[src/rtl/if_stage_pkg.sv]
// Shared types and constants for the instruction-fetch stage.
package if_stage_pkg;

    localparam int          REG_W          = 64;
    localparam int          INST_W         = 32;
    localparam logic [63:0] RESET_PC_DEF   = 64'h0000_0000_8000_0000;

    typedef enum logic {
        S_REQ  = 1'b0,
        S_WAIT = 1'b1
    } fetch_state_e;

    typedef struct packed {
        logic [REG_W-1:0]  pc;
        logic [INST_W-1:0] inst;
    } ibuf_entry_t;

    function automatic logic [REG_W-1:0] align_pc(input logic [REG_W-1:0] pc);
        return {pc[REG_W-1:2], 2'b00};
    endfunction

endpackage

[src/rtl/if_stage_if.sv]
// Instruction-memory request/grant/response bus between fetch (master) and memory (slave).
interface if_stage_if;
    import if_stage_pkg::*;

    logic              inst_req;
    logic [REG_W-1:0]  inst_addr;
    logic              inst_gnt;
    logic              inst_rvalid;
    logic [INST_W-1:0] inst_rdata;

    modport master (
        output inst_req,
        output inst_addr,
        input  inst_gnt,
        input  inst_rvalid,
        input  inst_rdata
    );

    modport slave (
        input  inst_req,
        input  inst_addr,
        output inst_gnt,
        output inst_rvalid,
        output inst_rdata
    );

endinterface

[src/rtl/if_stage_fifo.sv]
// Instruction buffer: power-of-two FIFO with flush; head data reads as zero when empty.
module if_fifo #(
    parameter int DEPTH = 2,
    parameter int WIDTH = 96,
    localparam int PTR_W = $clog2(DEPTH),
    localparam int CNT_W = PTR_W + 1
) (
    input  logic             clk,
    input  logic             rst,
    input  logic             push,
    input  logic             pop,
    input  logic             flush,
    input  logic [WIDTH-1:0] wdata,
    output logic             full,
    output logic             empty,
    output logic [CNT_W-1:0] count,
    output logic [WIDTH-1:0] head
);

    logic [WIDTH-1:0] mem [DEPTH];
    logic [PTR_W-1:0] rd_ptr;
    logic [PTR_W-1:0] wr_ptr;
    logic             do_push;
    logic             do_pop;

    assign empty   = (count == '0);
    assign full    = (count == CNT_W'(DEPTH));
    assign do_push = push & ~flush;
    assign do_pop  = pop & ~empty & ~flush;
    assign head    = empty ? '0 : mem[rd_ptr];

    // NOTE: sequential state uses <= so every register sees pre-edge values of the others.
    always_ff @(posedge clk) begin
        if (rst || flush) begin
            rd_ptr <= '0;
            wr_ptr <= '0;
            count  <= '0;
        end else begin
            if (do_push) wr_ptr <= wr_ptr + 1'b1;
            if (do_pop)  rd_ptr <= rd_ptr + 1'b1;
            case ({do_push, do_pop})
                2'b10:   count <= count + 1'b1;
                2'b01:   count <= count - 1'b1;
                default: count <= count;
            endcase
        end
    end

    // NOTE: storage is not reset; validity lives entirely in the pointers and count.
    always_ff @(posedge clk) begin
        if (do_push) mem[wr_ptr] <= wdata;
    end

endmodule

[src/rtl/if_stage.sv]
// Instruction-fetch stage: owns the PC, issues one outstanding fetch at a time,
// buffers {pc, inst} pairs for decode and handles redirects from execute.
module if_stage
    import if_stage_pkg::*;
#(
    parameter logic [63:0] RESET_PC   = RESET_PC_DEF,
    parameter int          IBUF_DEPTH = 2
) (
    input  logic              clk,
    input  logic              rst,
    if_stage_if.master        inst_bus,
    input  logic              redirect_valid,
    input  logic [REG_W-1:0]  redirect_pc,
    output logic              if_valid,
    output logic [INST_W-1:0] if_inst,
    output logic [REG_W-1:0]  if_pc,
    input  logic              id_ready
);

    localparam int CNT_W = $clog2(IBUF_DEPTH) + 1;

    fetch_state_e     state;
    logic [REG_W-1:0] pc_r;
    logic [REG_W-1:0] req_pc;
    logic             drop_r;

    logic [CNT_W-1:0] buf_count;
    logic [CNT_W:0]   occ;
    logic             buf_full;
    logic             buf_empty;
    logic             fire;
    logic             push;
    logic             pop;
    ibuf_entry_t      push_entry;
    ibuf_entry_t      head_entry;

    // An outstanding request reserves a buffer slot so a response never finds the buffer full.
    assign occ = {1'b0, buf_count} + {{CNT_W{1'b0}}, (state == S_WAIT)};

    assign inst_bus.inst_req  = ~rst & (state == S_REQ) & (occ < (CNT_W+1)'(IBUF_DEPTH))
                              & ~redirect_valid;
    assign inst_bus.inst_addr = pc_r;

    assign fire = inst_bus.inst_req & inst_bus.inst_gnt;
    assign push = (state == S_WAIT) & inst_bus.inst_rvalid & ~drop_r & ~redirect_valid & ~buf_full;
    assign pop  = if_valid & id_ready;

    assign push_entry = '{pc: req_pc, inst: inst_bus.inst_rdata};

    assign if_valid = ~rst & ~buf_empty;
    assign if_inst  = head_entry.inst;
    assign if_pc    = head_entry.pc;

    always_ff @(posedge clk) begin
        if (rst) begin
            state  <= S_REQ;
            pc_r   <= RESET_PC;
            req_pc <= '0;
            drop_r <= 1'b0;
        end else if (redirect_valid) begin
            pc_r <= align_pc(redirect_pc);
            // A response landing with the redirect is simply discarded; otherwise mark it stale.
            if (state == S_WAIT) begin
                if (inst_bus.inst_rvalid) begin
                    state  <= S_REQ;
                    drop_r <= 1'b0;
                end else begin
                    drop_r <= 1'b1;
                end
            end
        end else begin
            case (state)
                S_REQ: begin
                    if (fire) begin
                        req_pc <= pc_r;
                        pc_r   <= pc_r + 64'd4;
                        state  <= S_WAIT;
                    end
                end
                S_WAIT: begin
                    if (inst_bus.inst_rvalid) begin
                        drop_r <= 1'b0;
                        state  <= S_REQ;
                    end
                end
            endcase
        end
    end

    if_fifo #(
        .DEPTH (IBUF_DEPTH),
        .WIDTH ($bits(ibuf_entry_t))
    ) u_ibuf (
        .clk   (clk),
        .rst   (rst),
        .push  (push),
        .pop   (pop),
        .flush (redirect_valid),
        .wdata (push_entry),
        .full  (buf_full),
        .empty (buf_empty),
        .count (buf_count),
        .head  (head_entry)
    );

endmodule

[src/flat_wrapper.sv]
// flat-port wrapper written by rule: the top's interface ports become plain ports
module if_stage_flat import if_stage_pkg::*;
#(
    parameter logic [63:0] RESET_PC   = RESET_PC_DEF,
    parameter int          IBUF_DEPTH = 2
)
  (clk, rst, redirect_valid, redirect_pc, if_valid, if_inst, if_pc, id_ready, inst_bus_inst_req, inst_bus_inst_addr, inst_bus_inst_gnt, inst_bus_inst_rvalid, inst_bus_inst_rdata);
  if_stage_if inst_bus_i ();
  input  logic clk;
  input  logic rst;
  input  logic redirect_valid;
  input  logic [REG_W-1:0] redirect_pc;
  output logic if_valid;
  output logic [INST_W-1:0] if_inst;
  output logic [REG_W-1:0] if_pc;
  input  logic id_ready;
  output wire logic [$bits(inst_bus_i.inst_req)-1:0] inst_bus_inst_req;
  output wire logic [$bits(inst_bus_i.inst_addr)-1:0] inst_bus_inst_addr;
  input wire logic [$bits(inst_bus_i.inst_gnt)-1:0] inst_bus_inst_gnt;
  input wire logic [$bits(inst_bus_i.inst_rvalid)-1:0] inst_bus_inst_rvalid;
  input wire logic [$bits(inst_bus_i.inst_rdata)-1:0] inst_bus_inst_rdata;
  assign inst_bus_inst_req = inst_bus_i.inst_req;
  assign inst_bus_inst_addr = inst_bus_i.inst_addr;
  assign inst_bus_i.inst_gnt = inst_bus_inst_gnt;
  assign inst_bus_i.inst_rvalid = inst_bus_inst_rvalid;
  assign inst_bus_i.inst_rdata = inst_bus_inst_rdata;
  if_stage #(.RESET_PC(RESET_PC), .IBUF_DEPTH(IBUF_DEPTH)) u_core (.clk(clk), .rst(rst), .inst_bus(inst_bus_i), .redirect_valid(redirect_valid), .redirect_pc(redirect_pc), .if_valid(if_valid), .if_inst(if_inst), .if_pc(if_pc), .id_ready(id_ready));
endmodule
[config.mk]
export PLATFORM = asap7
export DESIGN_NAME = if_stage_flat
export DESIGN_NICKNAME = d
export VERILOG_FILES = /design/src/rtl/if_stage_pkg.sv /design/src/rtl/if_stage_if.sv /design/src/rtl/if_stage_fifo.sv /design/src/rtl/if_stage.sv /design/src/flat_wrapper.sv
export SDC_FILE = /design/constraint.sdc
export NUM_CORES = 1
export LEC_CHECK = 0
export BUFFER_PORTS_ARGS = -buffer_cell BUFx4_ASAP7_75t_R
export CORE_ASPECT_RATIO = 0.7
export CORE_UTILIZATION = 52
export CORNER = BC
export DETAILED_ROUTE_END_ITERATION = 6
export PLACE_DENSITY = 0.78
export SLEW_MARGIN = 15
export SYNTH_ARGS = -nofsm -noshare
export SYNTH_HDL_FRONTEND = slang
export SYNTH_SLANG_ARGS = --single-unit
[constraint.sdc]
# times in ps, capacitances in fF
create_clock -name clk -period 220 [get_ports clk]
set_clock_uncertainty 20 [all_clocks]
set_input_delay 22 -clock clk [delete_from_list [all_inputs] [get_ports clk]]
set_output_delay 22 -clock clk [all_outputs]
set_load 10 [all_outputs]
==> run metrics, run 1 <==
pwr/cell area=17100 mW/mm²; Avg WL per Cell=2.66 µm; period utilization=121%; Die Wd=27.1 µm; clock root cell=BUFx8; Clock Latency Late Sink=68 ps; P&R area growth vs syn=43.1%; final worst slack=-47.2 ps; number of vias per cell=7.75; WL final=7130 µm; Tot Pwr=5.60 mW; Final HPWL DP=4340 µm; CORE AREA=433 µm²; number of global-route vias before repair=18462; DP Cell Count=2191; most frequent cells in the layout=BUFx2 (364), DFFHQNx1 (310), NAND2x1 (201); Max-cap violations=0; clk buf depth=3; XOR/XNOR share of the synthesized area=0.280%; unrepaired setup endpoints after global routing=true; Initial Utilization=53.0%; Final Non-Filler Cells=2684; Simple-Gate Fraction of Synth Area=23.1%; TNS Setup=-4962 ps; Worst EP required=178 ps; CTS tree=built; first drt pass iteration count=6; pre-CTS setup slack=-16.6 ps; Placement Rows=64; main combinational cell family by area after synthesis=compound AO/OA/AOI/OAI gates; Slew headroom=55.2%; post-placement cell area=270 µm²; HP Class=input pin to register; IO Pins=264; Critical Path AT=225 ps; DIE HEIGHT=19.6 µm; worst-margin pin slew=143 ps; hold violation count in the final report=0; routed via count=20803; Finished Cell Area=328 µm²; I/O Buffers=257; top area cells in the synthesized netlist=DFFHQNx1 (41%), NAND2x1 (8.2%), OA211x2 (7.6%), OA21x2 (4.9%), AND2x2 (4.8%); Pleak=262 nW; synthesized area per cell=0.130 µm²; Final setup viols=229; crit end category=output pin; Clock transition at path regs=20 ps; share of the synthesized area in compound gates (AO/OA/AOI/OAI)=27.8%; Slew Limit Fails=0; Num Clock Sinks=319; multi-input logic area=122 µm²; # diodes=0; leading area contributor after synthesis=DFFHQNx1; Synth Warn #=1; total gr overflow=0; register area=93.2 µm²; Cell Area, Synth=229 µm²; outcome=complete, but fails checks; post-synth top area share=40.6%; Final Core Density=75.8%; FILL cells=1733; first-pass GRT wire length=10000 µm; Max FO, Critical Path=13; DR DRC count=0; NumNets Final=2650; Max IR drop VDD=0.00825 V; post-synthesis adder-cell area fraction=0%; Synth Instances=1760; Hold WS=0.939 ps; #FFs+latches synth=319; commonest non-fill, non-tap cell in the layout=BUFx2; 1st-iter DRT viols=640; FMAX=3740 MHz; post-synthesis sequential area ratio=40.6%; Die ar.=530 µm²; H-tree lvl count=1; GPL Wtd Cong=0.612; critical setup path kind=register to output pin; share of layout cells above drive strength 1=56.7%; total CTS buffers=17; largest net degree at the start of global routing=64; failing checks=negative setup slack; Global Route Usage Sum=14.6%; ANT nets after route=0; minimum clock period=267 ps; Cell variety after synth=36; CP Launch Type=register
## final timing paths
kind,startpoint,to,slack [ps],cells after the start
worst max register to register,u_core.inst_bus.inst_addr[12],u_core.inst_bus.inst_addr[37],-25,7
worst max-delay path,register,if_inst[15],-47,5
worst min-delay path,redirect_pc[15],u_core.inst_bus.inst_addr[15],0.9,7
worst min register to register,u_core.u_ibuf.mem[0][83],u_core.u_ibuf.mem[0][83],17,1
## registers in the layout, summed over array words and instances (netlist names), named ones only
register and flops:
u_core.inst_bus.inst_addr 62, u_core.u_ibuf.count 2, u_core.u_ibuf.rd_ptr 1, u_core.u_ibuf.wr_ptr 1
u_core.state 1, u_core.drop_r 1, u_core.u_ibuf.mem 188, u_core.req_pc 62
## power by group
part | internal (mW) | switching [mW]
combinational | 0.654 | 0.527
clock | 0.774 | 0.777
sequential | 2.61 | 0.254
## what timing repair did
action                                  4_1_cts  5_1_grt
hold buffers                                352        7
pin swaps                                    54       61
setup buffers                                40       30
hold endpoints to repair                    155        7
endpoints found under the setup margin      183      359
cloned                                       24       16
resized for setup                           310      142
## metal layers
| layer | wire, µm | share of wire [%] | global-route usage [%] |
|---|---|---|---|
| M3 | 3380 | 47 | 28.7 |
| M5 | 273 | 3.8 | 3.01 |
| M2 | 2370 | 33 | 34.3 |
| M4 | 1110 | 16 | 5.48 |
| M6 | 1 | 0.014 | 0 |
| M7 | 0 | 0 | 0 |
## synthesized netlist by cell type (all sizes together)
cell / instances
AOI22: 1
AOI21: 77
OR2: 16
OR3: 40
AO32: 33
OA31: 20
AO211: 1
BUF: 149
AO21: 87
AO22: 18
AND4: 7
AOI211: 19
AO222: 4
OR4: 47
OR5: 14
AND5: 2
AO31: 11
XNOR2: 4
AND2: 126
AND3: 14
OA21: 111
NAND2: 214
INV: 173
DFFHQN: 319
OAI21: 7
NOR2: 76
OA211: 149
TIELO: 1
NOR3: 17
NAND3: 2
AO221: 1
## critical path, stage by stage, from the launching register on
cell	delay [ps]
DFFHQNx3	57
BUFx12f	21
BUFx12f	17
NAND2x1	8
OA211x2	30
BUFx6f	18
## logic make-up after synthesis
group / count (synthesis)
AOI/OAI and AO/OA: 539
buffers and inverters: 322
DFF: 319
other: 1
xor gates and xnor gates: 4
and+or+nand+nor: 575
## final cells by class
class	count	share of cell area, %
Multi-Input combinational cell	1121	37.2
Inverter	173	2.37
Sequential cell	319	28.4
Clock inverter	3	0.0888
Tap cell	128	1.14
Clock buffer	24	1.84
Timing Repair Buffer	912	29.0
Tie cell	4	0.0533
Note: power is estimated with default switching activity, not from simulation.
==> inputs of run 2 (changes only) <==
--- a/config.mk
+++ b/config.mk
@@ -10,7 +10,7 @@
 export CORE_UTILIZATION = 52
 export CORNER = BC
 export DETAILED_ROUTE_END_ITERATION = 6
-export PLACE_DENSITY = 0.78
+export PLACE_DENSITY = 0.77
 export SLEW_MARGIN = 15
 export SYNTH_ARGS = -nofsm -noshare
 export SYNTH_HDL_FRONTEND = slang
==> run 2 against run 1 <==
Effect of this change:
- the flow still finishes with violations (negative setup slack)
- non-clock buffer count down 28
- sequential share of layout area up 0.27 points
- first-iteration DRC count down 30%
- fmax down 0.33%
- hold slack better by 1.5 ps
- clock power about the same
- register-to-register slack better by 8 ps
- cell count down 1.1%
- die area unchanged
- setup slack worse by 0.90 ps
==> run metrics, run 2 (synthesized netlist as in run 1, its figures left out) <==
outcome=complete, but fails checks; failing checks=negative setup slack; Max-cap violations=0 (unchanged); 1st-iter DRT viols=450 (-30%); DR DRC count=0 (unchanged); Placement Rows=64 (unchanged); unrepaired setup endpoints after global routing=true; FILL cells=1743 (+0.58%); CTS tree=built; multi-input logic area=121 µm² (-0.88%); Slew Limit Fails=0 (unchanged); clk buf depth=3 (unchanged); Die ar.=530 µm² (unchanged); number of global-route vias before repair=18380 (-0.44%); minimum clock period=268 ps (+0.897 ps); register area=93.1 µm² (about the same); CP Launch Type=register; Routed M3 length=3330 µm (-1.6%); FMAX=3730 MHz (-0.33%); Clock Latency Late Sink=67 ps (about the same); Max IR drop VDD=0.0115 V (+40%); pwr/cell area=17300 mW/mm² (+1.3%); Num Clock Sinks=319 (unchanged); HP Class=input pin to register; first-pass GRT wire length=9840 µm (-1.9%); largest net degree at the start of global routing=47 (-27%); most frequent cells in the layout=BUFx2 (343), DFFHQNx1 (313), NAND2x1 (198); Initial Utilization=53.0% (unchanged); Slew headroom=53.3% (-1.9 points); CORE AREA=433 µm² (unchanged); Pleak=258 nW (-1.2%); DIE HEIGHT=19.6 µm (unchanged); Global Route Usage Sum=14.3% (-0.34 points); routed via count=20699 (-0.50%); IO Pins=264 (unchanged); largest register by flop count=u_core.u_ibuf.mem; Final setup viols=203 (-11%); hold violation count in the final report=0 (unchanged); first drt pass iteration count=6 (unchanged); ANT nets after route=0 (unchanged); Critical Path AT=226 ps (about the same); NumNets Final=2620 (-1.1%); max reg flops=188 (unchanged); number of vias per cell=7.80 (+0.59%); # diodes=0 (unchanged); critical setup path kind=register to output pin; Worst EP required=178 ps (about the same); Int Pwr=4.05 mW (+0.12%); Final Non-Filler Cells=2655 (-1.1%); final worst slack=-48.1 ps (-0.898 ps); period utilization=122% (+0.41 points); Max FO, Critical Path=12 (-1); total CTS buffers=17 (unchanged); share of layout cells above drive strength 1=56.0% (-0.69 points); GPL Wtd Cong=0.588 (-3.9%); crit end category=output pin; commonest non-fill, non-tap cell in the layout=BUFx2; post-placement cell area=270 µm² (about the same); Final HPWL DP=4320 µm (-0.60%); DRT M2 WL=2340 µm (-1.3%); Finished Cell Area=325 µm² (-1.0%); worst-margin pin slew=149 ps (+6.06 ps); M4 Routed Length=1010 µm (-8.9%); Comb pwr share=20.8% (-0.3 points); Die Wd=27.1 µm (unchanged); DP Cell Count=2197 (+0.27%); I/O Buffers=257 (unchanged); Switching Fraction=27.9% (+0.093 points); P&R area growth vs syn=41.7%; Clk network pwr share=28.1% (+0.4 points); Clock transition at path regs=18 ps (-2 ps); total gr overflow=0 (unchanged); WL final=6930 µm (-2.9%); Seq pwr share=51.1% (about the same); H-tree lvl count=1 (unchanged); clock root cell=BUFx8; Psw=1.57 mW (+0.58%); Avg WL per Cell=2.61 µm (-1.8%)
run 2: cell count changes in the layout (fill, tap and decap cells not counted), sizes merged:
| cell | change |
|---|---|
| OR4 | -1 |
| INV | +1 |
| CKINVDC | +1 |
| NAND2 | -1 |
| BUF | -29 |
run 2: path summary, 6_finish.rpt:
kind                            cells after the start                            end                     startpoint  slack, ps
worst min-delay path                                6  u_core.inst_bus.inst_addr[57]                redirect_pc[57]          2
worst max-delay path                                6                    if_inst[29]         u_core.u_ibuf.count[0]        -48
worst min register to register                      1       u_core.u_ibuf.mem[0][90]       u_core.u_ibuf.mem[0][90]         18
worst max register to register                      7  u_core.inst_bus.inst_addr[51]  u_core.inst_bus.inst_addr[15]        -17
run 2: layout make-up:
class | instances | area share (%)
multi-input cells | 1119 | 37.2
flip-flops and latches | 319 | 28.6
repair buffers | 884 | 28.5
inverters | 173 | 2.37
clock buffers | 23 | 1.87
well taps | 128 | 1.15
clock inverters | 5 | 0.206
tie cells | 4 | 0.0538
run 2: what timing repair did:
item,CTS,global route
setup endpoints to repair,153,305
hold buffers,336,2
resized for setup,273,130
setup buffers,30,34
pin swaps,62,62
hold endpoints to repair,142,2
cloned,14,19
run 2: layer usage:
metal  track usage (%)  vias to the layer above  share of wire, %
M1                   -                     7539                 -
M3                28.5                     1838                48
M6                   0                        0                 0
M4                4.34                      290                15
M2                33.9                    11032                34
M7                   0                        -                 0
M5                2.78                        0               3.6
run 2: per-stage QoR:
step	setup TNS, ps	power, mW	hold WS (ps)	setup WS, ps	util [%]
after floorplan	-386	3.61	3.01	-23.6	-
after global placement	-283	3.85	17.3	-13.8	62.4
after detailed placement	-363	3.87	17.6	-14.7	62.4
after CTS	-4163	5.53	0.0202	-47.3	72.5
after global routing	-5881	5.72	-0.593	-54.3	75.1
final	-4762	5.62	2.43	-48.1	75.1
run 2: power groups by stage:
stage / Clock, mW / Sequential, mW / Combinational [mW]
after floorplan: 0 / 2.91 / 0.700
after global placement: 0 / 2.92 / 0.928
after detailed placement: 0 / 2.93 / 0.941
after CTS: 1.57 / 2.86 / 1.09
after global routing: 1.63 / 2.88 / 1.20
final: 1.58 / 2.87 / 1.17
run 2: critical path: stages (launching register included):
cell      delay [ps]
DFFHQNx1          41
BUFx3             19
NAND2x2           13
BUFx3             18
BUFx6f            14
OA211x2           31
BUFx6f            17
==> inputs of run 3 (changes only) <==
--- a/config.mk
+++ b/config.mk
@@ -6,7 +6,7 @@
 export NUM_CORES = 1
 export LEC_CHECK = 0
 export BUFFER_PORTS_ARGS = -buffer_cell BUFx4_ASAP7_75t_R
-export CORE_ASPECT_RATIO = 0.7
+export CORE_ASPECT_RATIO = 0.6
 export CORE_UTILIZATION = 52
 export CORNER = BC
 export DETAILED_ROUTE_END_ITERATION = 6
==> run 3 against run 2 <==
Effect of this change:
- the run ends with negative hold slack, negative setup slack unresolved
- via count decreased by 0.93%
- global-route usage up 0.15 points
- critical path depth fell by 1
- core utilization grew 0.82 points
- die area increased by 0.27%
- fmax shrank 1.3%
- setup slack got worse by 3.6 ps
- combinational power about the same
- largest power group unchanged
==> run metrics, run 3 (synthesized netlist as in run 1, its figures left out) <==
Clk network pwr share=29.0% (+0.9 points); CORE AREA=431 µm² (-0.46%); Worst EP required=178 ps (about the same); FMAX=3680 MHz (-1.3%); NumNets Final=2648 (+1.1%); Tot Pwr=5.68 mW (+1.2%); Num Clock Sinks=319 (unchanged); CTS tree=built; HP Class=input pin to register; Max-cap violations=0 (unchanged); share of layout cells above drive strength 1=56.6% (+0.54 points); TNS Setup=-4815 ps (-52.6 ps); Final Non-Filler Cells=2704 (+1.8%); IO Pins=264 (unchanged); crit end category=output pin; Final HPWL DP=4420 µm (+2.4%); minimum clock period=272 ps (+3.59 ps); critical path endpoint=if_inst[22]; clock root cell=BUFx8; Max IR drop VDD=0.0149 V (+29%); total gr overflow=0 (unchanged); CP peak stage delay=41 ps (about the same); Seq pwr share=50.5% (-0.6 points); critical setup path kind=register to output pin; max reg flops=188 (unchanged); # diodes=0 (unchanged); Switching Fraction=28.0% (+0.11 points); number of vias per cell=7.58 (-2.7%); CP cell instances=BUFx3, NAND2x2, BUFx12f, OA211x2, BUFx6f; Initial Utilization=53.2% (+0.25 points); Critical Path AT=230 ps (+4 ps); worst reg2reg setup slack=-21 ps (-5 ps); Slew Limit Fails=0 (unchanged); Psw=1.59 mW (+1.6%); Reg2Reg Depth=8 (+1); Comb pwr share=20.5% (-0.3 points); 1st-iter DRT viols=465 (+3.3%); number of global-route vias before repair=18436 (+0.30%); worst r2r src=u_core.inst_bus.inst_addr[15]; R2R Path End=u_core.inst_bus.inst_addr[37]; Avg WL per Cell=2.55 µm (-2.1%); Pleak=260 nW (+0.51%); H-tree lvl count=1 (unchanged); first-pass GRT wire length=10000 µm (+1.9%); Final setup viols=155 (-24%); first drt pass iteration count=4 (-2); Max FO, Critical Path=44 (+32); most frequent cells in the layout=BUFx2 (355), DFFHQNx1 (312), NAND2x1 (197); hold violation count in the final report=2 (+2); ANT nets after route=0 (unchanged); unrepaired setup endpoints after global routing=true; crit path launch=u_core.u_ibuf.count[0]; routed via count=20506 (-0.93%); CP Buf/Inv Count=3 (-1); largest net degree at the start of global routing=70 (+49%); Hold WS=-1.35 ps (-3.77 ps); Slew headroom=57.9% (+4.6 points); Crit. path cell count=5 (-1); DR DRC count=0 (unchanged); P&R area growth vs syn=42.6%; GPL Wtd Cong=0.628 (+6.8%); worst-margin pin slew=135 ps (-14.8 ps); Die Wd=29.1 µm (+7.4%); CP Launch Type=register; outcome=complete, but fails checks; pwr/cell area=17400 mW/mm² (+0.61%); total CTS buffers=17 (unchanged); Clock transition at path regs=25 ps (+6 ps); Worst path top cell family by delay=buffers and inverters; critical path's slowest cell=DFFHQNx1; Global Route Usage Sum=14.5% (+0.15 points); period utilization=124% (+1.6 points); I/O Buffers=257 (unchanged); Int Pwr=4.09 mW (+1.1%); DP Cell Count=2230 (+1.5%); DIE HEIGHT=18.3 µm (-6.7%); failing checks=negative hold slack, negative setup slack; commonest non-fill, non-tap cell in the layout=BUFx2; Die ar.=532 µm² (+0.27%); Placement Rows=59 (-7.8%); largest register by flop count=u_core.u_ibuf.mem; clk buf depth=3 (unchanged); WL final=6900 µm (-0.30%); final worst slack=-51.7 ps (-3.59 ps); Clock Latency Late Sink=70 ps (+3 ps)
run 3: changes by cell type in the layout (fill, tap and decap cells not counted), moves of 8 or more:
cell	previous run	this run
BUFx3	164	180
BUFx12f	38	24
BUFx2	343	355
BUFx4f	19	30
BUFx4	149	140
BUFx6f	171	179
run 3: area by class of cell:
type	count	area [µm²]
fillers	1767	104
flip-flops and latches	319	93.1
repair buffers	913	93.9
tie cells	4	0.175
inverters	173	7.74
well taps	148	4.32
multi-input cells	1118	121
clock inverters	5	0.991
clock buffers	24	6.34
run 3: tightest hold or removal path, stage by stage:
cell    delay, ps
BUFx2          10
BUFx2          12
BUFx4          17
BUFx2          12
AO32x1         13
OA21x2         16
run 3: worst min path at each step:
stage | end | from | depth (start not counted) | slack (ps)
after floorplan | u_core.drop_r | inst_bus_inst_rvalid | 1 | 3
after global placement | u_core.u_ibuf.mem[0][79] | u_core.u_ibuf.mem[0][79] | 1 | 17
after CTS | u_core.inst_bus.inst_addr[57] | redirect_pc[57] | 6 | 0.05
after global routing | u_core.inst_bus.inst_addr[58] | redirect_pc[58] | 6 | 0.01
after detailed placement | u_core.u_ibuf.mem[0][81] | u_core.u_ibuf.mem[0][81] | 1 | 18
final | u_core.inst_bus.inst_addr[24] | redirect_pc[24] | 6 | -1
run 3: power by group through the flow:
stage / logic, mW / clock network, mW / registers [mW]
after CTS: 1.11 / 1.64 / 2.86
final: 1.17 / 1.65 / 2.87
after detailed placement: 0.946 / 0 / 2.93
after global routing: 1.21 / 1.70 / 2.88
after floorplan: 0.700 / 0 / 2.91
after global placement: 0.932 / 0 / 2.93
run 3: routing by layer:
metal	vias to the layer above	global-route usage (%)	wire [µm]
M1	7593	-	-
M4	296	4.74	1080
M7	-	0	0
M5	4	3.04	238
M6	0	0	4
M3	1831	27.6	3160
M2	10782	35.2	2420
run 3: repair_timing:
item | in CTS | in global routing
gates cloned | 18 | 13
pin swaps | 50 | 75
setup endpoints to repair | 149 | 380
gates resized for setup | 269 | 127
endpoints found under the hold margin | 151 | 5
setup buffers | 30 | 35
hold buffers | 351 | 5
run 3: per-stage QoR:
| step | setup slack, ps | utilization [%] | cell area, µm² | hold slack, ps |
|---|---|---|---|---|
| finish | -51.7 | 75.9 | 327 | -1.35 |
| detailed placement | -13.2 | 63.0 | 272 | 17.5 |
| CTS | -49.9 | 73.6 | 317 | 0.0528 |
| floorplan | -23.6 | - | 232 | 3.01 |
| global route | -60.6 | 75.9 | 327 | 0.0101 |
| global placement | -12.3 | 63.0 | 272 | 17.2 |
